$ cat src/rtl/ex_stage_unit.sv
// Execute stage: operand forwarding, single-cycle ALU and a 32-step iterative
// multiplier that stalls the front of the pipeline. Results are registered into EX/MEM.
module ex_stage_unit (
  input  logic        clk,
  input  logic        rst,
  input  logic [1:0]  wbIn,
  input  logic [1:0]  mIn,
  input  logic [3:0]  exIn,
  input  logic [31:0] readData1In,
  input  logic [31:0] readData2In,
  input  logic [31:0] extendedAdrIn,
  input  logic [4:0]  rsIn,
  input  logic [4:0]  rtIn,
  input  logic [4:0]  rdIn,
  input  logic        exMemRegWrite,
  input  logic [4:0]  exMemRd,
  input  logic [31:0] exMemData,
  input  logic        memWbRegWrite,
  input  logic [4:0]  memWbRd,
  input  logic [31:0] memWbData,
  output logic        stall,
  output logic [1:0]  wbOut,
  output logic [1:0]  mOut,
  output logic [31:0] aluResultOut,
  output logic [31:0] writeDataOut,
  output logic [4:0]  writeRegOut
);

  typedef enum logic [1:0] {
    StIdle,
    StBusy,
    StDone
  } state_e;

  typedef enum logic [2:0] {
    OpAdd,
    OpSub,
    OpAnd,
    OpOr,
    OpSlt,
    OpMul,
    OpNone
  } op_e;

  localparam logic [5:0] FunctAdd  = 6'h20;
  localparam logic [5:0] FunctSub  = 6'h22;
  localparam logic [5:0] FunctAnd  = 6'h24;
  localparam logic [5:0] FunctOr   = 6'h25;
  localparam logic [5:0] FunctSlt  = 6'h2A;
  localparam logic [5:0] FunctMult = 6'h18;

  logic        reg_dst;
  logic        alu_src;
  logic [1:0]  alu_op;
  logic [5:0]  funct;

  logic [31:0] op_a;
  logic [31:0] rt_fwd;
  logic [31:0] op_b;
  logic [4:0]  write_reg;
  op_e         op;
  logic [31:0] alu_result;
  logic        is_mult;

  state_e      state_q, state_d;
  logic [4:0]  cnt_q, cnt_d;
  logic [31:0] mcand_q, mcand_d;
  logic [31:0] mplier_q, mplier_d;
  logic [31:0] prod_q, prod_d;
  logic [31:0] wdata_lat_q, wdata_lat_d;

  logic [1:0]  wb_q, wb_d;
  logic [1:0]  m_q, m_d;
  logic [31:0] alu_q, alu_d;
  logic [31:0] wdata_q, wdata_d;
  logic [4:0]  wreg_q, wreg_d;
  logic        stall_int;

  assign reg_dst = exIn[3];
  assign alu_src = exIn[2];
  assign alu_op  = exIn[1:0];
  assign funct   = extendedAdrIn[5:0];

  // Forward rs into opA; EX/MEM wins over MEM/WB, register 0 never forwards.
  always_comb begin
    op_a = readData1In;
    if (exMemRegWrite && (exMemRd != 5'd0) && (exMemRd == rsIn)) begin
      op_a = exMemData;
    end else if (memWbRegWrite && (memWbRd != 5'd0) && (memWbRd == rsIn)) begin
      op_a = memWbData;
    end
  end

  // Forward rt with the same priority; feeds both opB and the store data.
  always_comb begin
    rt_fwd = readData2In;
    if (exMemRegWrite && (exMemRd != 5'd0) && (exMemRd == rtIn)) begin
      rt_fwd = exMemData;
    end else if (memWbRegWrite && (memWbRd != 5'd0) && (memWbRd == rtIn)) begin
      rt_fwd = memWbData;
    end
  end

  assign op_b      = alu_src ? extendedAdrIn : rt_fwd;
  assign write_reg = reg_dst ? rdIn : rtIn;

  // Decode aluOp, falling through to funct for R-type instructions.
  always_comb begin
    op = OpNone;
    unique case (alu_op)
      2'b00: op = OpAdd;
      2'b01: op = OpSub;
      2'b11: op = OpSlt;
      2'b10: begin
        case (funct)
          FunctAdd:  op = OpAdd;
          FunctSub:  op = OpSub;
          FunctAnd:  op = OpAnd;
          FunctOr:   op = OpOr;
          FunctSlt:  op = OpSlt;
          FunctMult: op = OpMul;
          default:   op = OpNone;
        endcase
      end
    endcase
  end

  assign is_mult = (op == OpMul);

  // Single-cycle ALU; mult is handled by the iterative datapath instead.
  always_comb begin
    alu_result = 32'd0;
    case (op)
      OpAdd:   alu_result = op_a + op_b;
      OpSub:   alu_result = op_a - op_b;
      OpAnd:   alu_result = op_a & op_b;
      OpOr:    alu_result = op_a | op_b;
      OpSlt:   alu_result = ($signed(op_a) < $signed(op_b)) ? 32'd1 : 32'd0;
      default: alu_result = 32'd0;
    endcase
  end

  // Next-state, multiplier step and EX/MEM load selection.
  always_comb begin
    state_d     = state_q;
    cnt_d       = cnt_q;
    mcand_d     = mcand_q;
    mplier_d    = mplier_q;
    prod_d      = prod_q;
    wdata_lat_d = wdata_lat_q;
    stall_int   = 1'b0;
    wb_d        = 2'd0;
    m_d         = 2'd0;
    alu_d       = 32'd0;
    wdata_d     = 32'd0;
    wreg_d      = 5'd0;

    unique case (state_q)
      StIdle: begin
        if (is_mult) begin
          // Latch operands now; forwarding sources move on while we iterate.
          stall_int   = 1'b1;
          mcand_d     = op_a;
          mplier_d    = op_b;
          prod_d      = 32'd0;
          wdata_lat_d = rt_fwd;
          cnt_d       = 5'd0;
          state_d     = StBusy;
        end else begin
          wb_d    = wbIn;
          m_d     = mIn;
          alu_d   = alu_result;
          wdata_d = rt_fwd;
          wreg_d  = write_reg;
        end
      end
      StBusy: begin
        stall_int = 1'b1;
        prod_d    = prod_q + (mplier_q[0] ? mcand_q : 32'd0);
        mcand_d   = {mcand_q[30:0], 1'b0};
        mplier_d  = {1'b0, mplier_q[31:1]};
        cnt_d     = cnt_q + 5'd1;
        if (cnt_q == 5'd31) begin
          state_d = StDone;
        end
      end
      StDone: begin
        // Held instruction is retired here; IDLE sees the next one.
        wb_d    = wbIn;
        m_d     = mIn;
        alu_d   = prod_q;
        wdata_d = wdata_lat_q;
        wreg_d  = write_reg;
        state_d = StIdle;
      end
      default: state_d = StIdle;
    endcase
  end

  // Stall is forced low during reset so the front end is never frozen by a stale state.
  assign stall = rst & stall_int;

  // State, multiplier and EX/MEM registers with synchronous active-low reset.
  always_ff @(posedge clk) begin
    if (!rst) begin
      state_q     <= StIdle;
      cnt_q       <= 5'd0;
      mcand_q     <= 32'd0;
      mplier_q    <= 32'd0;
      prod_q      <= 32'd0;
      wdata_lat_q <= 32'd0;
      wb_q        <= 2'd0;
      m_q         <= 2'd0;
      alu_q       <= 32'd0;
      wdata_q     <= 32'd0;
      wreg_q      <= 5'd0;
    end else begin
      state_q     <= state_d;
      cnt_q       <= cnt_d;
      mcand_q     <= mcand_d;
      mplier_q    <= mplier_d;
      prod_q      <= prod_d;
      wdata_lat_q <= wdata_lat_d;
      wb_q        <= wb_d;
      m_q         <= m_d;
      alu_q       <= alu_d;
      wdata_q     <= wdata_d;
      wreg_q      <= wreg_d;
    end
  end

  assign wbOut        = wb_q;
  assign mOut         = m_q;
  assign aluResultOut = alu_q;
  assign writeDataOut = wdata_q;
  assign writeRegOut  = wreg_q;

endmodule

$ cat config.mk
export PLATFORM = ihp-sg13g2
export DESIGN_NAME = ex_stage_unit
export DESIGN_NICKNAME = d
export VERILOG_FILES = /design/src/rtl/ex_stage_unit.sv
export SDC_FILE = /design/constraint.sdc
export NUM_CORES = 1
export LEC_CHECK = 0
export BUFFER_PORTS_ARGS = -buffer_cell sg13g2_buf_2
export CAP_MARGIN = 0
export CORE_ASPECT_RATIO = 0.8
export CORE_MARGIN = 20
export CORE_UTILIZATION = 25
export CTS_CLUSTER_DIAMETER = 200
export DETAILED_ROUTE_END_ITERATION = 16
export GPL_ROUTABILITY_DRIVEN = 1
export PLACE_DENSITY = 0.39
export SYNTH_ARGS = -nofsm -noshare
export SYNTH_HDL_FRONTEND = slang
export SYNTH_SLANG_ARGS = --single-unit
$ cat constraint.sdc
create_clock -name clk -period 8.4 [get_ports clk]
set_input_delay 1.26 -clock clk [delete_from_list [all_inputs] [get_ports clk]]
set_output_delay 1.26 -clock clk [all_outputs]
set_load 0.01 [all_outputs]
### Yosys cells after proc, flatten, opt, wreduce, memory -nomap -nowiden

Cells that the tools add are included.
W data, S select, Z words.

| word-level totals | value |
|---|---|
| logic and storage cells | 91 |
| register bits after elaboration | 208 |
| input bits | 197 |
| output and inout port bits | 74 |

| operators by class | value |
|---|---|
| muxes and demuxes | 34 |
| add/sub/neg operators | 4 |
| order comparisons | 1 |
| eq/ne operators | 23 |
| reductions and logical operators | 15 |
| bitwise gates (word level) | 3 |

Operators by type and width:

| cell | number |
|---|---|
| $mux W32 | 11 |
| $pmux W32 S2 | 5 |
| $pmux W32 S5 | 1 |
| $add A32 B32 Y32 | 2 |
| $and A32 B32 Y32 | 1 |
| $lt A32 B32 Y1 | 1 |
| $or A32 B32 Y32 | 1 |
| $sub A32 B32 Y32 | 1 |
| $eq A6 B6 Y1 const B | 5 |
| $eq A5 B5 Y1 | 4 |
| $pmux W5 S2 | 2 |
| $pmux W3 S6 | 1 |
| $mux W5 | 3 |
| $pmux W2 S2 | 3 |
| $pmux W3 S4 | 1 |
| $reduce_bool A5 Y1 | 2 |
| $mux W2 | 4 |
| $eq A2 B2 Y1 const B | 3 |
| $eq A3 B2 Y1 const B | 2 |
| $eq A3 B3 Y1 const B | 2 |
| $eq A6 B5 Y1 const B | 1 |
| $logic_and A1 B1 Y1 | 6 |
| $reduce_and A2 Y1 | 3 |
| $add A5 B1 Y5 const B | 1 |
| other kinds (10) | 14 |

### Depth between registers and ports, before layout

Gate-level depths: netlist (run 1).

| depth | value |
|---|---|
| depth after elaboration | 11 |
| gate-level depth with buffers | 30 |
| gate-level depth less buffers | 22 |

### Worst setup path before layout (run 1)

Ideal clock, no wire load.

| timing path | value |
|---|---|
| path kind | input-to-reg |
| start | in memWbRd[2] |
| end | reg alu_q[30] (netlist: aluResultOut[30]) |
| data arrival time | 4.395 ns |
| data required time | 8.261 ns |
| stages | 28 |
| slack | 3.866 ns |
| path buffers | 6 |
| setup time | 0.139 ns |
| path through | or4_1 o21ai_1 or3_1 buf_2 buf_4 buf_2 mux2_1 mux2_1 mux2_1 buf_1 or2_1 buf_1 nand2b_1 inv_1 nor3_1 nand4_1 a22oi_1 buf_2 or4_1 and4_1 nand3_1 nand2_1 o21ai_1 o21ai_1 a21oi_1 mux2_1 and2_1 nor4_1 |

| between the ends | value |
|---|---|
| cells in the longest elaborated chain, start to end | 10 |
| elaborated cells on any way between the ends | 18 |
| those cells by class | add/sub: 2; eq/ne: 2; mux: 8; bitwise: 2; reduce/logical: 4 |

RTL lines:

| element | line | source |
|---|---|---|
| start: declaration | 19 | `input logic [4:0] memWbRd,` |
| $reduce_bool A5 Y1 | 89, 99 |  |
| $logic_and A1 B1 Y1 | 89, 99 |  |
| $logic_and A1 B1 Y1 | 99 | `end else if (memWbRegWrite && (memWbRd != 5'd0) && (memWbRd == rtIn)) begin` |
| $mux W32 | 99 |  |
| $mux W32 | 97 | `if (exMemRegWrite && (exMemRd != 5'd0) && (exMemRd == rtIn)) begin` |
| $mux W32 | 104 | `assign op_b = alu_src ? extendedAdrIn : rt_fwd;` |
| $sub A32 B32 Y32, or another cell as far along | 135 | `OpSub: alu_result = op_a - op_b;` |
| $pmux W32 S5 * | 133 | `case (op)` |
| $mux W32 * | 160 | `if (is_mult) begin` |
| $pmux W32 S2 * | 158 | `unique case (state_q)` |
| end signal: assignment | 226 | `alu_q <= alu_d;` |
| end: declaration | 74 | `logic [31:0] alu_q, alu_d;` |

Mark *: on every way between the ends. The rest lies on a longest branch, timed or not.
A chain may end at the register's enable or synchronous reset.

### Worst setup path in the final report (run 1)

Ends and elaborated chain as after synthesis.

==> run summary, run 1 <==
Outcome -> complete, no violations
RSZ-0062 raised after global routing -> false
Syn_area_per_cell -> 12.84 um2
Main synth FF type -> dfrbpq_1
Setup bufs post-CTS -> 0
Rel. slew slack -> 0.6123
Area share of the leading cell type in the synthesized netlist -> 0.3271
Max_cap viols -> 0
Cell variety after synth -> 32
Die Width -> 434.7 um
Port buffer count -> 270
Sequential share of the synthesized area -> 0.3271
Setup_tns -> 0 ns
Crit path cell chain -> buf_2 > xnor2_1 > nand3_1 > nor3_1 > buf_1 > nand2_1 > a21oi_1 > a21oi_1 > a221oi_1 > a221oi_1 > o21ai_1 > nand3b_1 > o21ai_1 > a21o_1 > nand4_1 > nand4_1 > nand4_1 > and3_1 > a221oi_1 > o21ai_1 > a221oi_1 > mux2_1 > a21oi_1 > nor4_1
Clock Sinks -> 208
Initial antenna violation count -> 0
# Taps -> 0
Clock-pin slew on the worst setup and hold paths -> 0.03 ns
Die height -> 355.7 um
CTS tree -> built
Vias/cell -> 6.208
Detail Placement HPWL -> 80980 um
Final Hold Fails -> 0
Least-Margin Pin Slew -> 0.9722 ns
Finished Cell Area -> 0.03560 mm2
Clock skew -> 0.01066 ns
# IOs -> 271
Total Wirelength -> 96660 um
Placer Congestion -> 0.5733
Num CTS Buffers -> 32
Hold WS -> 0.2968 ns
Critical path fanouts, max -> 8
Starting Density -> 0.2551
Yosys warns -> 1
PD cells -> 79.66 mW/mm2
FMAX -> 174.0 MHz
Nets@finish -> 3003
Fraction of layout cells with a size suffix above 1 -> 0.1108
CP peak stage delay -> 0.79 ns
Inst Count DP -> 2772
Root buffer cell -> buf_16
Drt pass-1 iters -> 4
Max-fanout violation count -> 0
Gr ovfl total -> 0
Final Max Slew Viols -> 0
Period minus WS final -> 5.747 ns
Largest net degree at the start of global routing -> 9
Cell Count, Final, Fillers Out -> 2810
Worst Path Required -> 8.53 ns
H-tree depth -> 2
Worst Hold Class -> reg -> reg
Endpoints failing setup -> 0
Startpoint Class -> input pin
DRC Markers -> 0
First-pass GRT wire length -> 140800 um
Post-cts sizing count -> 0
Most used cell, CP -> a221oi_1
Arrival time worst endpoint -> 5.88 ns
Most frequent cell after synthesis -> nor2_1
Leading post-synthesis cells by cell area -> dfrbpq_1 33%, a21oi_1 7.9%, nor2_1 7.2%
Core footprint -> 0.1221 mm2
Wire per inst -> 34.40 um
Post-synth top area cell -> dfrbpq_1
Synth Register Bits -> 208
Initial DRC count -> 799
CP max stage cell -> nor3_1
CTS Hold Buffers Added -> 0
Number of global-route vias before repair -> 18340
Rows -> 82
Cell count after synthesis -> 2427
Area Growth Syn to Fin -> 14.26%
Mapped cell area -> 0.03116 mm2
Final Power -> 2.836 mW
Antenna viol nets, final -> 0
Peak supply drop -> 0.002830 V
Overall routing resource usage -> 0.07946
Total die area -> 0.1546 mm2
Skew-Pair Late Insertion Delay -> 0.28 ns
Synth cell count leaders -> 308 x nor2_1, 283 x buf_1, 272 x a21oi_1, 266 x nand2_1, 208 x dfrbpq_1
CTS Buffer Depth -> 3
Vias post-DR -> 17440
CP Class -> in -> reg
Placed Area -> 0.03401 mm2
Critical Path Sink Type -> register
Final period util -> 0.6842
Leakage -> 5499 nW
-- critical path, delay by kind of cell --
kind / cells / cell delay, ns
buffers and inverters: 2 / 0.46
AO/OA/AOI/OAI: 11 / 1.71
multiplexers: 1 / 0.17
XOR/XNOR: 1 / 0.09
AND/OR/NAND/NOR: 9 / 2.20
-- layout by cell type, fill, tap and decap left out, types with 27 or more instances in the layout --
cell	netlist	routed
dfrbpq_1	208	208
xnor2_1	61	61
tiehi	1	208
or2_1	27	27
buf_2	21	270
nor2_1	308	308
nor2b_1	44	44
a21o_1	46	46
nand2_1	266	266
nand2b_1	41	41
o21ai_1	191	191
nand3_1	50	50
nor3_1	53	53
inv_1	65	65
nand4_1	27	27
buf_16	0	34
a22oi_1	107	107
mux2_1	113	113
a21oi_1	272	272
buf_1	283	184
a221oi_1	71	71
and2_1	66	66
-- metrics by stage --
step / util / setup WS, ns
CTS: 0.2913 / 2.725
floorplan: - / 3.866
global route: 0.2913 / 2.211
detailed placement: 0.2785 / 2.416
finish: 0.2914 / 2.653
global placement: 0.2785 / 2.528
-- logic make-up after synthesis --
| family | count (synthesis) | share of synthesized area |
|---|---|---|
| DFF | 208 | 0.3271 |
| xor gates and xnor gates | 77 | 0.03588 |
| and+or+nand+nor | 960 | 0.2577 |
| buffers and inverters | 381 | 0.08929 |
| muxes | 113 | 0.06582 |
| other | 1 | 0.0002330 |
| AOI/OAI and AO/OA | 687 | 0.2239 |
-- path summary, 6_finish.rpt --
| path | end | slack (ns) | depth (start not counted) | start |
|---|---|---|---|---|
| hold reg to reg | mplier_q[8] | 0.30 | 2 | mplier_q[9] |
| hold / removal | mplier_q[8] | 0.30 | 2 | mplier_q[9] |
| setup / recovery | aluResultOut[30] | 2.65 | 24 | memWbRd[2] |
| setup reg to reg | prod_q[30] | 3.68 | 22 | prod_q[0] |
-- area by class of cell --
cell class	count	area, um2
fillers	8584	86550
multi-input cells	1837	18180
flip-flops and latches	208	10190
repair buffers	454	3785
clock buffers	35	1566
tie cells	208	1510
inverters	65	353.8
diodes	3	16.33
-- layer usage --
layer   up-vias  routed length, um  GRT usage
Metal1     9042                  -          -
Metal2     8151              48340     0.1801
Metal3      245              46890     0.1405
Metal4        6               1423  0.0006760
Metal5        -                 12          0
-- sequential cells by signal, summed over array words and instances (netlist names) --
signal and flops:
state_q 2, mplier_q 32, writeRegOut 5, cnt_q 5, aluResultOut 32, mcand_q 32, wdata_lat_q 32, prod_q 32
wbOut 2, mOut 2, writeDataOut 32
-- report_power, final --
group / switching, mW / total [mW] / internal [mW]
clock network: 0.339 / 0.942 / 0.597
logic: 0.297 / 0.476 / 0.178
registers: 0.0155 / 1.42 / 1.40
Note: power is estimated with default switching activity, not from simulation.
==> run 2, diff against run 1 <==
- PLACE_DENSITY: 0.39 -> 0.4
- clock period: 8.4 -> 4.7 ns (I/O delays scaled with it)
==> run 2 against run 1 <==
  * Cell area rose by 1.0%
  * Count of clock-buffer cells in the layout fell by 2
  * Sequential power rose by 78%
  * Core utilization rose by 0.30 points
  * Worst hold slack got worse by 0.0030 ns
  * Sequential share of layout area fell by 0.29 points
  * Flip-flop and latch count did not move
  * First-iteration DRC count fell by 2.6%
  * Combinational power rose by 82%
  * Global-route usage fell by 0.12 points
  * Clock skew rose by 0.00079 ns
  * Critical endpoint is now aluResultOut[0]
  * Largest cell class unchanged
  * Largest power group unchanged
==> run summary, run 2 (same netlist as run 1, synthesis figures left out) <==
Outcome -> complete, no violations
Initial DRC count -> 778
# IOs -> 271
Die height -> 355.7 um
Flop-to-flop setup slack -> 0.46 ns
First-pass GRT wire length -> 139000 um
Total Wirelength -> 95720 um
Core footprint -> 0.1221 mm2
Fraction of layout cells with a size suffix above 1 -> 0.1116
FF-to-FF End -> prod_q[30]
Most used cell, CP -> o21ai_1
Num CTS Buffers -> 31
Port buffer count -> 270
Arrival time worst endpoint -> 4.44 ns
Wire per inst -> 33.46 um
Clock Sinks -> 208
Nets@finish -> 3056
Period minus WS final -> 4.296 ns
Placed Area -> 0.03441 mm2
Buf/Inv on CP -> 6
Max-fanout violation count -> 0
Critical path fanouts, max -> 8
DRC Markers -> 0
Crit. Startpoint -> memWbRd[2]
Starting Density -> 0.2551
FMAX -> 232.8 MHz
Sw Ratio -> 0.2296
Commonest non-fill, non-tap cell in the layout -> nor2_1
Least-Margin Pin Slew -> 0.5532 ns
Path length in cells of the critical path -> 27
Max_cap viols -> 0
Overall routing resource usage -> 0.07825
Gr ovfl total -> 0
Area Growth Syn to Fin -> 15.42%
# Taps -> 0
Endpoints failing setup -> 0
PD cells -> 139.5 mW/mm2
RSZ-0062 raised after global routing -> false
Vias post-DR -> 17530
Worst Hold Class -> reg -> reg
Final Hold Fails -> 0
Inst Count DP -> 2822
Final Max Slew Viols -> 0
R2r worst-path depth -> 23
Final period util -> 0.9141
Largest net degree at the start of global routing -> 9
Hold WS -> 0.2938 ns
Root buffer cell -> buf_16
Setup_tns -> 0 ns
Startpoint Class -> input pin
Vias/cell -> 6.129
Detail Placement HPWL -> 79830 um
Rows -> 82
Clock share of power -> 0.323
Skew-Pair Late Insertion Delay -> 0.27 ns
Placer Congestion -> 0.5745
Internal -> 3.858 mW
Setup ws final -> 0.4036 ns
Drt pass-1 iters -> 4
Number of global-route vias before repair -> 18120
Antenna viol nets, final -> 0
P_sw -> 1.151 mW
Worst Path Required -> 4.85 ns
CP endpoint -> aluResultOut[0]
Finished Cell Area -> 0.03596 mm2
Initial antenna violation count -> 0
Cell Count, Final, Fillers Out -> 2861
Rel. slew slack -> 0.7794
Delay-heaviest family, CP -> simple AND/OR/NAND/NOR gates
CTS Hold Buffers Added -> 0
H-tree depth -> 2
Layout Utilization -> 0.2944
Clock skew -> 0.01145 ns
Peak supply drop -> 0.003402 V
Final Power -> 5.015 mW
Leakage -> 5489 nW
CP Class -> in -> reg
Worst slack, placed -> -0.1593 ns
Clock-pin slew on the worst setup and hold paths -> 0.03 ns
CP max stage cell -> nor3_1
CP peak stage delay -> 0.23 ns
Total die area -> 0.1546 mm2
Register share of total power -> 0.505
Die Width -> 434.7 um
Commonest non-fill, non-tap cells in the layout -> 307 x nor2_1, 275 x buf_2, 272 x a21oi_1, 266 x nand2_1, 230 x buf_1
Combinational share of power -> 0.172
R2R Path Start -> mcand_q[0]
CTS Buffer Depth -> 3
CTS tree -> built
Critical Path Sink Type -> register
[run 2: changes by cell type in the layout (fill, tap and decap cells not counted), sizes merged]
cell	previous run	this run
buf	489	541
antennanp	3	2
[run 2: worst min-delay path by stage]
stage | depth (start not counted) | endpoint | start | slack [ns]
2_1_floorplan | 2 | mplier_q[27] | mplier_q[28] | 0.27
3_3_place_gp | 2 | wdata_lat_q[11] | wdata_lat_q[11] | 0.29
3_5_place_dp | 2 | mplier_q[21] | mplier_q[22] | 0.29
4_1_cts | 2 | mplier_q[4] | mplier_q[5] | 0.28
5_1_grt | 2 | mplier_q[28] | mplier_q[29] | 0.30
6_report | 2 | mplier_q[28] | mplier_q[29] | 0.29
[run 2: final cells by class]
class | instances | area (um2)
Antenna cell | 2 | 10.89
Fill cell | 8548 | 86190
Multi-Input combinational cell | 1837 | 18180
Tie cell | 208 | 1510
Timing Repair Buffer | 508 | 4217
Clock buffer | 33 | 1497
Sequential cell | 208 | 10190
Inverter | 65 | 353.8
[run 2: layer usage]
layer / share of wire / wire (um) / vias up / GRT usage
Metal5: 0.00016 / 15 / - / 0
Metal4: 0.020 / 1935 / 4 / 0.0009464
Metal3: 0.48 / 46060 / 310 / 0.1377
Metal2: 0.50 / 47710 / 8075 / 0.1779
Metal1: - / - / 9145 / -
[run 2: repair_timing]
item | CTS | global route
resized for setup | 0 | 3
setup buffers | 0 | 4
setup endpoints to repair | 0 | 14
hold endpoints to repair | 0 | 0
[run 2: power groups by stage]
stage	logic, mW	clock network, mW	registers [mW]
2_1_floorplan	0.554	0	2.55
5_1_grt	0.971	1.73	2.54
4_1_cts	0.867	1.66	2.53
3_5_place_dp	0.863	0	2.55
6_report	0.864	1.62	2.53
3_3_place_gp	0.861	0	2.55
[run 2: worst reg2reg max path, stage by stage (launching register included)]
cell and delay [ns]:
dfrbpq_1 0.23, a21o_1 0.15, a221oi_1 0.30, o21ai_1 0.18
a221oi_1 0.18, buf_1 0.13, nand4_1 0.16, a221oi_1 0.19
o21ai_1 0.20, a22oi_1 0.19, nand3b_1 0.20, a22oi_1 0.18
nand3_1 0.14, a221oi_1 0.25, o21ai_1 0.19, a21oi_1 0.16
nor4_2 0.09, a22oi_1 0.15, a22oi_1 0.17, nor4_2 0.21
a21oi_1 0.11, xnor2_1 0.15, nor4_2 0.11, nand3b_1 0.10
==> run 3, diff against run 2 <==
- ABC_AREA: default -> 1
==> run 3 against run 2 <==
  * Via count down 4.1%
  * Largest power group unchanged
  * Combinational power is 5.1% lower
  * Clock power about the same
==> run summary, run 3 <==
Outcome -> complete, no violations
Cell variety after synth -> 38
Vias/cell -> 5.632
Clock-pin slew on the worst setup and hold paths -> 0.03 ns
Max_cap viols -> 0
Core footprint -> 0.1155 mm2
Initial DRC count -> 668
Clock skew -> 0.01087 ns
Endpoints failing setup -> 0
DRC Markers -> 0
Max-fanout violation count -> 0
Worst Hold Class -> reg -> reg
Final Power -> 4.976 mW
Overall routing resource usage -> 0.07314
Rel. slew slack -> 0.7291
Commonest non-fill, non-tap cells in the layout -> 400 x nand2_1, 276 x buf_2, 274 x a21oi_1, 252 x inv_1, 243 x buf_1
Final Max Slew Viols -> 0
Post-synth top area cell -> dfrbpq_1
Critical path fanouts, max -> 6
CP Class -> in -> reg
Layout Utilization -> 0.3011
Area share of the leading cell type in the synthesized netlist -> 0.3479
Area Growth Syn to Fin -> 18.78%
Arrival time worst endpoint -> 4.78 ns
Nets@finish -> 3183
Number of global-route vias before repair -> 17250
Register share of total power -> 0.513
P_sw -> 1.129 mW
Detail Placement HPWL -> 71150 um
Initial antenna violation count -> 0
Largest net degree at the start of global routing -> 9
Main synth FF type -> dfrbpq_1
Vias post-DR -> 16820
Peak supply drop -> 0.003187 V
Sequential share of the synthesized area -> 0.3479
WL Metal3 -> 35830 um
Wire per inst -> 28.29 um
CTS Hold Buffers Added -> 0
CTS tree -> built
# Taps -> 0
Most frequent cell after synthesis -> nand2_1
Worst Path Required -> 4.84 ns
H-tree depth -> 2
Period minus WS final -> 4.642 ns
FMAX -> 215.4 MHz
Synth cell count leaders -> 412 x nand2_1, 275 x a21oi_1, 252 x inv_1, 230 x nor2_1, 208 x dfrbpq_1
Die height -> 346.2 um
Yosys warns -> 1
PD cells -> 143.0 mW/mm2
Clock share of power -> 0.322
Antenna diodes -> 0
Total Wirelength -> 84490 um
Final Hold Fails -> 0
Synth Register Bits -> 208
Placer Congestion -> 0.5109
Die Width -> 422.7 um
Total die area -> 0.1463 mm2
Critical Path Sink Type -> register
Mapped cell area -> 0.02929 mm2
Syn_area_per_cell -> 12.34 um2
Drt pass-1 iters -> 4
Skew-Pair Late Insertion Delay -> 0.27 ns
Startpoint Class -> input pin
Num CTS Buffers -> 31
Clock Sinks -> 208
Leading post-synthesis cells by cell area -> dfrbpq_1 35%, nand2_1 10%, a21oi_1 8.5%
Rows -> 80
Starting Density -> 0.2535
Delay-heaviest family, CP -> buffers and inverters
Commonest non-fill, non-tap cell in the layout -> nand2_1
Root buffer cell -> buf_16
Antenna viol nets, final -> 0
Most used cell, CP -> buf_1
Combinational share of power -> 0.165
Sw Ratio -> 0.2269
Buf/Inv on CP -> 28
Gr ovfl total -> 0
Fillers -> 8158
# IOs -> 271
CP max stage cell -> buf_2
WL Metal4 -> 1612 um
CP peak stage delay -> 0.14 ns
Least-Margin Pin Slew -> 0.6793 ns
Port buffer count -> 270
CTS Buffer Depth -> 3
Internal -> 3.842 mW
Final period util -> 0.9877
First-pass GRT wire length -> 125200 um
Cell count after synthesis -> 2373
Leakage -> 5134 nW
WL Metal2 -> 47040 um
Fraction of layout cells with a size suffix above 1 -> 0.1648
## run 3: cell types whose count changed after synthesis, sizes merged, moves of 42 or more
| cell | before | now |
|---|---|---|
| buf | 316 | 148 |
| o21ai | 191 | 128 |
| nand2 | 266 | 511 |
| nand2b | 41 | 104 |
| inv | 65 | 281 |
| nand3 | 50 | 187 |
| xnor2 | 61 | 19 |
| and2 | 66 | 2 |
| a22oi | 107 | 53 |
| nor2 | 308 | 241 |
| mux2 | 113 | 0 |
## run 3: worst paths after layout
path,slack (ns),startpoint,cells past startpoint,end
setup / recovery,0.06,memWbRd[3],51,aluResultOut[10]
hold / removal,0.30,cnt_q[2],2,cnt_q[2]
setup reg to reg,0.64,mplier_q[0],41,prod_q[31]
hold reg to reg,0.30,cnt_q[2],2,cnt_q[2]
## run 3: power groups by stage
stage / Combinational [mW] / Sequential, mW / Clock [mW]
4_1_cts: 0.797 / 2.55 / 1.65
6_report: 0.820 / 2.55 / 1.60
3_5_place_dp: 0.794 / 2.57 / 0
2_1_floorplan: 0.517 / 2.57 / 0
3_3_place_gp: 0.796 / 2.57 / 0
5_1_grt: 0.928 / 2.56 / 1.72
## run 3: repair_timing
item	4_1_cts	5_1_grt
setup buffers	0	53
setup endpoints to repair	0	8
endpoints found under the hold margin	0	0
resized for setup	0	19
## run 3: cells by family after synthesis
logic type | Yosys count | share of synthesized area
other | 1 | 0.0002478
AO/OA/AOI/OAI | 525 | 0.1781
buffers and inverters | 429 | 0.1209
XOR/XNOR | 26 | 0.01289
flip-flops | 208 | 0.3479
AND/OR/NAND/NOR | 1184 | 0.3399
## run 3: area by class of cell
type                    instances  area [um2]  share of cell area
clock buffers                  33        1497             0.04303
inverters                     281        1660             0.04772
flip-flops and latches        208       10190              0.2929
tie cells                     208        1510             0.04339
multi-input cells            1735       15620              0.4489
repair buffers                521        4315              0.1240
## run 3: metal layers
| metal | up-vias | global-route usage | share of wire |
|---|---|---|---|
| Metal3 | 283 | 0.1153 | 0.42 |
| Metal5 | - | 0 | 0.000047 |
| Metal1 | 8918 | - | - |
| Metal2 | 7613 | 0.1830 | 0.56 |
| Metal4 | 2 | 0.0004244 | 0.019 |
## run 3: metrics by stage
step	std cells	worst slack, ns	instance area [um2]	hold slack [ns]	setup TNS, ns
2_1_floorplan	2580	0.6738	30790	0.2786	0
3_3_place_gp	2900	-0.04679	32820	0.2937	-0.04679
3_5_place_dp	2900	-0.08348	32820	0.2977	-0.1207
4_1_cts	2933	0.2365	34320	0.2952	0
5_1_grt	2986	-0.2361	34790	0.3164	-0.2941
6_report	2986	0.05786	34790	0.3038	0
## run 3: worst reg2reg max path: cells and delay by family (launching register included)
| family | cells | stage delay [ns] |
|---|---|---|
| AO/OA/AOI/OAI | 11 | 1.24 |
| buffers and inverters | 1 | 0.18 |
| flip-flops | 1 | 0.31 |
| AND/OR/NAND/NOR | 29 | 2.23 |
